## src/rtl/timer_sched_if.sv

```systemverilog
// rtl/timer_sched_if.sv - request/grant bundle between requesters and the shared timer
interface timer_sched_if #(
    parameter int WIDTH = 16,
    parameter int N     = 4
);
    logic [N-1:0]       req;
    logic [N*WIDTH-1:0] dur;
    logic [N-1:0]       gnt;
    logic [N-1:0]       done;
    logic               busy;
    logic [WIDTH-1:0]   count;

    modport master (output req, dur, input gnt, done, busy, count);
    modport slave  (input req, dur, output gnt, done, busy, count);
endinterface

```

## src/rtl/timer_sched.sv

```systemverilog
// rtl/timer_sched.sv - round-robin scheduler sharing one down-counter among N requesters
module timer_sched #(
    parameter int WIDTH = 16,
    parameter int N     = 4
) (
    input  logic           clk,
    input  logic           reset_n,
    timer_sched_if.slave   bus
);
    localparam int PW = (N > 1) ? $clog2(N) : 1;

    typedef enum logic [1:0] {IDLE, RUN, DONE} state_t;

    state_t           state_q, state_d;
    logic [N-1:0]     gnt_q, gnt_d;
    logic [N-1:0]     done_q, done_d;
    logic [WIDTH-1:0] count_q, count_d;
    logic [PW-1:0]    ptr_q, ptr_d;
    logic [PW-1:0]    idx_q, idx_d;
    logic [PW-1:0]    sel, cand, nxt;
    logic             found;

    always_ff @(posedge clk or negedge reset_n) begin
        if (!reset_n) begin
            state_q <= IDLE;
            gnt_q   <= '0;
            done_q  <= '0;
            count_q <= '0;
            ptr_q   <= '0;
            idx_q   <= '0;
        end else begin
            state_q <= state_d;
            gnt_q   <= gnt_d;
            done_q  <= done_d;
            count_q <= count_d;
            ptr_q   <= ptr_d;
            idx_q   <= idx_d;
        end
    end

    always_comb begin
        state_d = state_q;
        gnt_d   = gnt_q;
        done_d  = '0;
        count_d = count_q;
        ptr_d   = ptr_q;
        idx_d   = idx_q;
        found   = 1'b0;
        sel     = '0;
        cand    = '0;
        nxt     = PW'((int'(idx_q) + 1) % N);
        case (state_q)
            IDLE: begin
                // Search starts at ptr so the last winner goes to the back of the line.
                for (int k = 0; k < N; k++) begin
                    cand = PW'((int'(ptr_q) + k) % N);
                    if (!found && bus.req[cand]) begin
                        found = 1'b1;
                        sel   = cand;
                    end
                end
                if (found) begin
                    gnt_d      = '0;
                    gnt_d[sel] = 1'b1;
                    idx_d      = sel;
                    count_d    = bus.dur[int'(sel)*WIDTH +: WIDTH];
                    if (count_d == '0) begin
                        state_d     = DONE;
                        done_d[sel] = 1'b1;
                    end else begin
                        state_d = RUN;
                    end
                end
            end
            RUN: begin
                if (!bus.req[idx_q]) begin
                    state_d = IDLE;
                    gnt_d   = '0;
                    count_d = '0;
                    ptr_d   = nxt;
                end else if (count_q == WIDTH'(1)) begin
                    state_d       = DONE;
                    count_d       = '0;
                    done_d[idx_q] = 1'b1;
                end else begin
                    count_d = count_q - WIDTH'(1);
                end
            end
            DONE: begin
                state_d = IDLE;
                gnt_d   = '0;
                ptr_d   = nxt;
            end
            default: begin
                state_d = IDLE;
                gnt_d   = '0;
                count_d = '0;
            end
        endcase
    end

    assign bus.gnt   = gnt_q;
    assign bus.done  = done_q;
    assign bus.count = count_q;
    assign bus.busy  = (state_q != IDLE);
endmodule

```

## src/flat_wrapper.sv

```systemverilog
// flat-port wrapper written by rule: the top's interface ports become plain ports
module timer_sched_flat 
#(
    parameter int WIDTH = 16,
    parameter int N     = 4
)
  (clk, reset_n, bus_req, bus_dur, bus_gnt, bus_done, bus_busy, bus_count);
  timer_sched_if #(.WIDTH(WIDTH), .N(N)) bus_i ();
  input  logic clk;
  input  logic reset_n;
  input wire logic [$bits(bus_i.req)-1:0] bus_req;
  input wire logic [$bits(bus_i.dur)-1:0] bus_dur;
  output wire logic [$bits(bus_i.gnt)-1:0] bus_gnt;
  output wire logic [$bits(bus_i.done)-1:0] bus_done;
  output wire logic [$bits(bus_i.busy)-1:0] bus_busy;
  output wire logic [$bits(bus_i.count)-1:0] bus_count;
  assign bus_i.req = bus_req;
  assign bus_i.dur = bus_dur;
  assign bus_gnt = bus_i.gnt;
  assign bus_done = bus_i.done;
  assign bus_busy = bus_i.busy;
  assign bus_count = bus_i.count;
  timer_sched #(.WIDTH(WIDTH), .N(N)) u_core (.clk(clk), .reset_n(reset_n), .bus(bus_i));
endmodule
```

## config.mk

```make
export PLATFORM = ihp-sg13g2
export DESIGN_NAME = timer_sched_flat
export DESIGN_NICKNAME = d
export VERILOG_FILES = /design/src/rtl/timer_sched_if.sv /design/src/rtl/timer_sched.sv /design/src/flat_wrapper.sv
export SDC_FILE = /design/constraint.sdc
export NUM_CORES = 1
export LEC_CHECK = 0
export BUFFER_PORTS_ARGS = -buffer_cell sg13g2_buf_2
export CAP_MARGIN = 25
export CORE_ASPECT_RATIO = 1.2
export CORE_MARGIN = 20
export CORE_UTILIZATION = 50
export DETAILED_ROUTE_END_ITERATION = 10
export PLACE_DENSITY = 0.82
export SYNTH_ARGS = -nofsm -noshare
export SYNTH_HDL_FRONTEND = slang
export SYNTH_SLANG_ARGS = --single-unit
```

## constraint.sdc

```tcl
create_clock -name clk -period 1.9 [get_ports clk]
set_input_delay 0.285 -clock clk [delete_from_list [all_inputs] [get_ports clk]]
set_output_delay 0.285 -clock clk [all_outputs]
set_load 0.01 [all_outputs]
```

==> results of run 1 <==
-- cell families after synthesis --
family                 share of synthesized area [%]
XOR/XNOR                                      0.3983
flip-flops                                     40.32
buffers and inverters                          4.481
multiplexers                                   17.77
AND/OR/NAND/NOR                                19.96
AO/OA/AOI/OAI                                  17.06
-- Yosys cell counts (all sizes together) --
cell type	number	area, sq um
a21o	2	25.40
a21oi	8	78.02
a221oi	2	29.03
a22oi	15	162.7
and2	3	27.22
and3	1	12.70
buf	13	119.8
dfrbpq	30	1470
inv	8	43.55
mux4	17	647.7
nand2	13	94.35
nand2b	6	54.43
nand3	4	36.29
nand3b	3	38.10
nand4	2	21.77
nor2	26	188.7
nor2b	7	63.50
nor3	5	45.36
nor4	9	97.98
o21ai	36	326.6
or2	1	9.072
or3	3	38.10
xor2	1	14.52
-- tightest hold or removal path, stage by stage, from the launching register on --
cell and delay, ps:
dfrbpq_1 180, nand2_1 30, nand2_1 40
-- how the worst max path moves through the flow --
stage | from | to | slack (ps) | cells after the start
after floorplan | bus_req[2] | u_core.state_q[0] | 250 | 8
after global placement | bus_req[2] | u_core.state_q[0] | -2 | 10
after detailed placement | bus_req[2] | u_core.state_q[1] | -50 | 10
after CTS | u_core.ptr_q[0] | u_core.state_q[1] | 160 | 9
after global routing | u_core.ptr_q[0] | u_core.bus.done[0] | 50 | 9
final | bus_req[2] | u_core.state_q[1] | 150 | 10
-- stage by stage --
step	util [%]	hold slack, ps	std cells	setup slack (ps)	cell area (sq um)
6_report	67.46	289.4	332	154.7	4759
5_1_grt	67.46	300.3	332	49.16	4759
4_1_cts	67.46	289.4	332	162.1	4759
3_5_place_dp	65.46	278.7	321	-50.26	4618
3_3_place_gp	65.46	277.8	321	-1.974	4618
2_1_floorplan	-	291.2	215	247.8	3645
-- power groups by stage --
stage	Combinational, mW	Sequential, mW	Clock, mW
finish	1.40	1.35	0.320
global route	1.52	1.37	0.362
CTS	1.39	1.35	0.327
detailed placement	1.38	1.35	0
global placement	1.35	1.35	0
floorplan	0.925	1.34	0
-- sequential cells by signal, summed over array words and instances (netlist names) --
name,flops
u_core.bus.count,16
u_core.bus.done,4
u_core.bus.gnt,4
u_core.idx_q,2
u_core.ptr_q,2
u_core.state_q,2
-- per-layer routing --
layer | part of all wire [%] | wire length, microns | vias up
Metal4 | 3.6 | 340 | 2
Metal3 | 47 | 4423 | 78
Metal2 | 49 | 4650 | 962
Metal5 | 0.021 | 2 | -
Metal1 | - | - | 1083
-- final cells by class --
type | instances | area share, %
clock buffers | 9 | 2.745
repair buffers | 119 | 22.95
clock inverters | 2 | 0.2287
flip-flops and latches | 30 | 30.88
inverters | 8 | 0.9150
multi-input cells | 164 | 42.28
==> results.md, run 1 <==
- Global-route usage over all layers: 8.399%
- Hold path startpoint: u_core.bus.gnt[3]
- Comb power frac: 45.6%
- Fillers: 339
- Vias in the first global route: 2184
- Taps Inserted: 0
- Buf/Inv on CP: 3
- Hold worst-path end: u_core.bus.gnt[3]
- Yosys Warn Count: 1
- Postcts setup bufs: 0
- Metal2 Usage GRT: 20.81%
- Final Cycle Share: 91.86%
- CTS resizes: 0
- GR peak layer: Metal2
- TritonRoute pass-1 iters: 5
- Max-slew violations: 0
- Pin count of the biggest net entering global routing: 9
- Internal power: 2.078 mW
- Antenna violations before repair: 0
- Site Rows: 24
- Multi-input gate area: 0.002012 sq mm
- Hpwl dp: 7.841 mm
- Congestion Overflow GR: 0
- Worst skew pair latency: 210 ps
- Worst setup EP type: register
- Part of the power in registers: 43.9%
- Storage cell area: 0.001470 sq mm
- Leakage power: 175.6 nW
- Pwr Density: 643.2 mW/mm^2
- Final Routed Wirelength: 9.417 mm
- Mean number of vias per cell: 6.401
- Max Fclk: 573.0 MHz
- Crit Path Class: input port to register
- Area Overhead vs Synth: 30.56%
- Initial Util: 51.67%
- Clock transition at path regs: 40 ps
- Hold depth: 2
- Vias: 2125
- Antenna-violating nets left: 0
- Status: finished clean
- Global-route wire length before repair: 14.46 mm
- Worst slew margin: 88.12%
- Routed WL per cell: 28.36 microns
- Die H: 133.5 microns
- FF-to-FF path depth: 9
- TritonCTS buffer count: 9
- Register area share after synthesis: 40.32%
- Final Critical Period: 1745 ps
- Largest delay share family, worst path: buffers and inverters
- Final setup viols: 0
- H-tree depth: 3
- Clock tree from TritonCTS: done
- Root Buffer: buf_4
- Syn avg cell area: 16.95 sq um
- Critical path arrival: 1820 ps
- Sw Share: 32.11%
- Syn nets: 285
- Slowest stage cell, crit path: mux4_1
- #FFs+latches synth: 30
- VDD IR max: 7.603 mV
- Final Net Count: 402
- Io pins: 95
- Power Total: 3.061 mW
- DIE WIDTH: 117.9 microns
- Measured slew at the worst slew-check pin: 298.0 ps
- Setup TNS: 0 ps
- Gpl congestion: 0.6238
- Ant diodes: 0
- Crit-path cells: buf_2 > nor2b_1 > a221oi_1 > a21oi_2 > buf_4 > mux4_1 > nor4_1 > nand4_1 > buf_1 > o21ai_1
- Critical R2R Launch: u_core.ptr_q[0]
- Number of max-cap violations: 0
- Metal4 Usage GRT: 0%
- Most common cell after layout, fill and taps aside: buf_2
- Synth unique cells: 27
- Clk buf depth: 2
- Remaining DRCs: 0
- RSZ-0062 raised after global routing: no
- DIE AREA: 0.01575 sq mm
- Post-Synthesis Cells: 215
- Core ar.: 0.007054 sq mm
- Most frequent cells in the layout: buf_2 (95), o21ai_1 (36), dfrbpq_1 (30), nor2_1 (26), buf_1 (20)
- Final count of hold timing violations: 0
- Reg2reg end: u_core.state_q[1]
- Min-delay worst type: register to register
- Cell area after synthesis: 0.003645 sq mm
- Fraction of layout cells with a size suffix above 1: 32.83%
- Worst Path Required: 1980 ps
- Max FO, Critical Path: 8
- TritonCTS Sinks: 30
- Max-fanout violation count: 0
- CP startpoint kind: input port
- Cts hold-fix bufs: 0
- Clock skew: 5.727 ps
- R2r setup slk: 170 ps
- Port Buffers: 94
- GR Util Metal3: 13.71%
- CP peak stage delay: 280 ps
- Net switching power: 0.9831 mW
- Clock power share: 10.4%
- Starting DRT DRC Count: 146
No activity file was read; power rests on OpenSTA's default activity.
==> run 2, diff against run 1 <==
--- a/config.mk
+++ b/config.mk
@@ -5,11 +5,12 @@
 export SDC_FILE = /design/constraint.sdc
 export NUM_CORES = 1
 export LEC_CHECK = 0
+export ABC_AREA = 1
 export BUFFER_PORTS_ARGS = -buffer_cell sg13g2_buf_2
 export CAP_MARGIN = 25
 export CORE_ASPECT_RATIO = 1.2
 export CORE_MARGIN = 20
-export CORE_UTILIZATION = 50
+export CORE_UTILIZATION = 53
 export DETAILED_ROUTE_END_ITERATION = 10
 export PLACE_DENSITY = 0.82
 export SYNTH_ARGS = -nofsm -noshare
==> run 2 against run 1 <==
  * The flow now finishes with violations (negative setup slack)
  * Area after synthesis increased by 29%
  * Critical path depth increased by 7
  * Count of clock-buffer cells in the layout unchanged
  * Sequential share of layout area decreased by 8.0 points
  * Clock skew decreased by 0.68 ps
  * Register-to-register slack got worse by 240 ps
  * Core utilization increased by 9.2 points
  * Non-clock buffer count increased by 47
  * Global-route usage increased by 1.2 points
  * Worst hold slack improved by 32 ps
  * Critical endpoint unchanged
  * Highest routed layer is now Metal4
==> results.md, run 2 <==
- Min-delay worst type: register to register
- Max Fclk: 507.4 MHz
- Reg2reg end: u_core.state_q[1]
- CP Launch Point: u_core.ptr_q[0]
- Die H: 143.3 microns
- TritonRoute pass-1 iters: 4
- Max-fanout violation count: 0
- Area leader, netlist: dfrbpq_1
- Worst setup EP type: register
- Initial Util: 56.07%
- Port Buffers: 94
- Congestion Overflow GR: 0
- Final worst slack: -70.83 ps
- Number of max-cap violations: 0
- FF-to-FF path depth: 17
- Clk buf depth: 2
- Post-route insts no fill: 578
- Io pins: 95
- Antenna violations before repair: 0
- Top post-synthesis cells by area: dfrbpq_1 (31%), nand2_1 (13%), nor2_1 (8.9%), inv_1 (6.5%), nor2b_1 (6.4%)
- Remaining DRCs: 0
- R2r setup slk: -70 ps
- Global-route wire length before repair: 19.12 mm
- Top cells by count, synth: nand2_1 (87), nor2_1 (58), inv_1 (56)
- Area Overhead vs Synth: 36.65%
- Syn nets: 485
- Clock skew: 5.048 ps
- Synth Flop Type: dfrbpq_1
- Metal3 WL: 5.396 mm
- Critical R2R Launch: u_core.ptr_q[0]
- Routed WL per cell: 23.54 microns
- Taps Inserted: 0
- TritonCTS Sinks: 30
- Post-Synthesis Cells: 415
- Starting DRT DRC Count: 335
- H-tree depth: 3
- WL Metal2: 7.223 mm
- Yosys top cell area share: 31.22%
- End of the critical path: u_core.state_q[1]
- Largest register FFs: 16
- Vias in the first global route: 3113
- Pin count of the biggest net entering global routing: 9
- CP startpoint kind: register
- Vias: 3418
- Max FO, Critical Path: 8
- Synth unique cells: 27
- Most frequent cells in the layout: buf_2 (101), buf_1 (58), inv_1 (57), nand2_1 (57), nor2_2 (39)
- Critical path arrival: 2070 ps
- Cell area after synthesis: 0.004708 sq mm
- Final count of hold timing violations: 0
- Root Buffer: buf_4
- Max-slew violations: 0
- Ant diodes: 0
- Final Cycle Share: 103.7%
- Hpwl dp: 10.45 mm
- Status: finished, violations left
- Failing checks: negative setup slack
- TritonCTS buffer count: 9
- Mean number of vias per cell: 5.913
- Fraction of layout cells with a size suffix above 1: 36.16%
- Crit Path Class: register to register
- Yosys Warn Count: 1
- Gpl congestion: 0.6087
- Most common cell after layout, fill and taps aside: buf_2
- RSZ-0062 raised after global routing: yes
- Site Rows: 26
- Core ar.: 0.008397 sq mm
- Clock transition at path regs: 40 ps
- Worst Path Required: 2000 ps
- Top-count cell post-synth: nand2_1
- Routed wl Metal4: 985 microns
- Global-route usage over all layers: 9.569%
- Measured slew at the worst slew-check pin: 318.6 ps
- #FFs+latches synth: 30
- Worst skew pair latency: 220 ps
- Cts hold-fix bufs: 0
- Worst slew margin: 87.29%
- Register area share after synthesis: 31.22%
- Final Net Count: 648
- Syn avg cell area: 11.35 sq um
- Final Routed Wirelength: 13.61 mm
- Antenna-violating nets left: 0
- DIE WIDTH: 126.0 microns
- Clock tree from TritonCTS: done
- Post-Place Setup Slack: -101.4 ps
- Dpl cells: 536
- Final Critical Period: 1971 ps
- Final setup viols: 4
- DIE AREA: 0.01806 sq mm
run 2: layout make-up:
cell class	instances	area, sq um
multi-input cells	314	3008
fillers	413	1963
repair buffers	166	1493
flip-flops and latches	30	1473
inverters	57	317.5
clock buffers	9	130.6
clock inverters	2	10.89
run 2: logic make-up after synthesis:
group	count (synthesis)	synth area share, %
AO/OA/AOI/OAI	58	12.32
AND/OR/NAND/NOR	248	43.17
buffers and inverters	71	10.83
XOR/XNOR	8	2.467
flip-flops	30	31.22
run 2: worst min path at each step:
| stage | from | end | slack (ps) | cells past startpoint |
|---|---|---|---|---|
| floorplan | u_core.bus.count[9] | u_core.bus.count[9] | 310 | 2 |
| global placement | u_core.bus.gnt[3] | u_core.bus.gnt[3] | 310 | 1 |
| detailed placement | u_core.bus.gnt[1] | u_core.bus.gnt[1] | 310 | 1 |
| CTS | u_core.bus.gnt[1] | u_core.bus.gnt[1] | 320 | 1 |
| global route | reset_n | u_core.bus.count[7] | 320 | 1 |
| finish | u_core.bus.gnt[1] | u_core.bus.gnt[1] | 320 | 1 |
run 2: per-stage QoR:
| step | area, sq um | utilization (%) | hold WS, ps | TNS, ps |
|---|---|---|---|---|
| global placement | 5724 | 68.17 | 309.0 | -41.35 |
| CTS | 5939 | 70.72 | 322.2 | 0 |
| finish | 6434 | 76.62 | 321.9 | -186.8 |
| global route | 6434 | 76.62 | 316.4 | -1169 |
| floorplan | 4708 | - | 314.9 | 0 |
| detailed placement | 5724 | 68.17 | 311.8 | -445.7 |
run 2: layer usage:
| layer | track usage [%] | part of all wire [%] | vias up |
|---|---|---|---|
| Metal5 | 0 | 0 | - |
| Metal4 | 0.1340 | 7.2 | 0 |
| Metal3 | 14.25 | 40 | 187 |
| Metal2 | 25.44 | 53 | 1555 |
| Metal1 | - | - | 1676 |
run 2: repair_timing:
action,CTS,global route
setup endpoints to repair,6,10
gates resized for setup,9,77
cloned,0,0
pin swaps,5,45
setup buffers,4,27
run 2: critical path, stage by stage (launching register included):
cell and delay [ps]:
dfrbpq_2 250, inv_4 60, buf_1 70, nand2_1 30, nand2_1 60, nor2_2 110
nand4_1 190, nand3_1 150, buf_4 150, nor2_2 100, a21oi_2 100, nand2_2 90
nor2_2 80, nand2_2 60, nor2_2 110, buf_1 100, nand3_1 80, nand2_1 50
Power of run 2 is left out: the tool's default activity adds up to more than one toggle a clock period on the data nets, which glitch-free logic cannot reach.
==> run 3, diff against run 2 <==
--- a/config.mk
+++ b/config.mk
@@ -6,13 +6,13 @@
 export NUM_CORES = 1
 export LEC_CHECK = 0
 export ABC_AREA = 1
-export BUFFER_PORTS_ARGS = -buffer_cell sg13g2_buf_2
 export CAP_MARGIN = 25
 export CORE_ASPECT_RATIO = 1.2
 export CORE_MARGIN = 20
-export CORE_UTILIZATION = 53
+export CORE_UTILIZATION = 60
 export DETAILED_ROUTE_END_ITERATION = 10
-export PLACE_DENSITY = 0.82
+export DONT_BUFFER_PORTS = 1
+export PLACE_DENSITY = 0.77
 export SYNTH_ARGS = -nofsm -noshare
 export SYNTH_HDL_FRONTEND = slang
 export SYNTH_SLANG_ARGS = --single-unit
==> run 3 against run 2 <==
  * The run now ends clean
  * First-iteration DRC count fell by 28%
  * Critical path depth down 1
  * Worst setup slack better by 150 ps
  * Die area shrank 8.3%
  * Sequential share of layout area rose by 4.4 points
  * Count of clock-buffer cells in the layout stayed put
  * Cell count is 20% lower
  * Clock skew is 3.0 ps higher
  * Largest cell class unchanged
==> results.md, run 3 (synthesis results as in run 2) <==
- Clock skew: 8.045 ps
- Post-Place Setup Slack: -23.10 ps
- Ant diodes: 0
- R2r setup slk: 80 ps
- Worst setup EP type: register
- CP Launch Point: u_core.ptr_q[0]
- Final worst slack: 82.41 ps
- Vias in the first global route: 2553
- Critical R2R Launch: u_core.ptr_q[0]
- Largest register FFs: 16
- Most common cell after layout, fill and taps aside: nand2_1
- Max-fanout violation count: 0
- Measured slew at the worst slew-check pin: 420.7 ps
- Worst Path Required: 2000 ps
- Crit Path Class: register to register
- Congestion Overflow GR: 0
- Max FO, Critical Path: 7
- Final Routed Wirelength: 11.56 mm
- Pin count of the biggest net entering global routing: 31
- H-tree depth: 3
- Core ar.: 0.007316 sq mm
- Io pins: 95
- Vias: 2859
- Min-delay worst type: input port to async pin
- Status: finished clean
- Finished Core Util: 73.76%
- Final Cycle Share: 95.66%
- Initial Util: 64.36%
- Global-route wire length before repair: 17.18 mm
- Port Buffers: 0
- Fraction of layout cells with a size suffix above 1: 22.08%
- Antenna violations before repair: 0
- Starting DRT DRC Count: 242
- Number of max-cap violations: 0
- Mean number of vias per cell: 6.188
- Taps Inserted: 0
- Most frequent cells in the layout: nand2_1 (62), inv_1 (56), nor2_2 (34), buf_1 (34), nor2b_1 (32)
- Worst skew pair latency: 220 ps
- Gpl congestion: 0.5797
- Clock transition at path regs: 40 ps
- Critical path arrival: 1920 ps
- Final setup viols: 0
- Final Critical Period: 1818 ps
- TritonCTS Sinks: 30
- Max-slew violations: 0
- CP startpoint kind: register
- Worst slew margin: 83.22%
- Global-route usage over all layers: 9.400%
- TritonCTS buffer count: 9
- DIE WIDTH: 120.9 microns
- DIE AREA: 0.01656 sq mm
- Fillers: 361
- Die H: 137.0 microns
- FF-to-FF path depth: 16
- Site Rows: 24
- Clock tree from TritonCTS: done
- Area Overhead vs Synth: 14.61%
- Root Buffer: buf_4
- Routed WL per cell: 25.03 microns
- Reg2reg end: u_core.bus.done[2]
- Hold_ws: 158.3 ps
- Remaining DRCs: 0
- TritonRoute pass-1 iters: 4
- Antenna-violating nets left: 0
- Final Net Count: 532
- Max Fclk: 550.2 MHz
- RSZ-0062 raised after global routing: yes
- Final count of hold timing violations: 0
- Clk buf depth: 2
- Hpwl dp: 9.294 mm
[run 3: changes by cell type in the layout (fill, tap and decap cells not counted), moves of 2 or more]
cell     before  now
buf_1        58   34
buf_2       101    7
buf_8         6    8
nand2_1      57   62
nand2_2      36   31
nor2_1       26   31
nor2_2       39   34
nor2b_1      27   32
nor2b_2       6    1
[run 3: metrics by stage]
step                      setup TNS (ps)  instance area (sq um)  cells
after floorplan                        0                   4708    415
after global placement                 0                   4817    432
after detailed placement          -84.59                   4817    432
after CTS                              0                   4968    443
after global routing              -104.7                   5396    462
final                                  0                   5396    462
[run 3: per-layer routing]
metal | track usage (%) | routed length, microns
Metal2 | 25.07 | 6296
Metal3 | 13.43 | 4511
Metal4 | 0.2752 | 754
Metal5 | 0 | 0
[run 3: worst max-delay path, cell delays in order, from the launching register on]
cell      delay, ps
dfrbpq_2        240
xnor2_1         190
nand2_2         100
nand2_1          70
nand2_1          60
nand3_1          60
nand2_2         120
nand2_2         100
buf_8           100
nor2b_1          40
a21oi_2          70
nand2_2          80
nor2_2           70
nand2_2          60
nor2_2          130
nand3_1         130
nand2_1          60
[run 3: cell type report]
type	count	area [sq um]	share of cell area (%)
Clock buffer	9	130.6	2.421
Clock inverter	2	10.89	0.2017
Inverter	57	319.3	5.918
Multi-Input combinational cell	314	2948	54.64
Sequential cell	30	1473	27.30
Timing Repair Buffer	50	513.5	9.516
[run 3: worst max-delay path by stage]
stage,to,slack (ps),depth (start not counted)
6_report,u_core.bus.done[2],80,16
5_1_grt,u_core.bus.done[2],-50,16
2_1_floorplan,u_core.state_q[0],330,16
4_1_cts,u_core.bus.done[2],10,18
3_5_place_dp,u_core.bus.done[3],-20,18
3_3_place_gp,u_core.bus.done[3],30,18
[run 3: what timing repair did]
item,4_1_cts,5_1_grt
pin swaps,1,36
resized for setup,3,71
setup buffers,0,19
hold buffers,0,0
endpoints found under the setup margin,6,10
Power of run 3 is left out for the same reason.
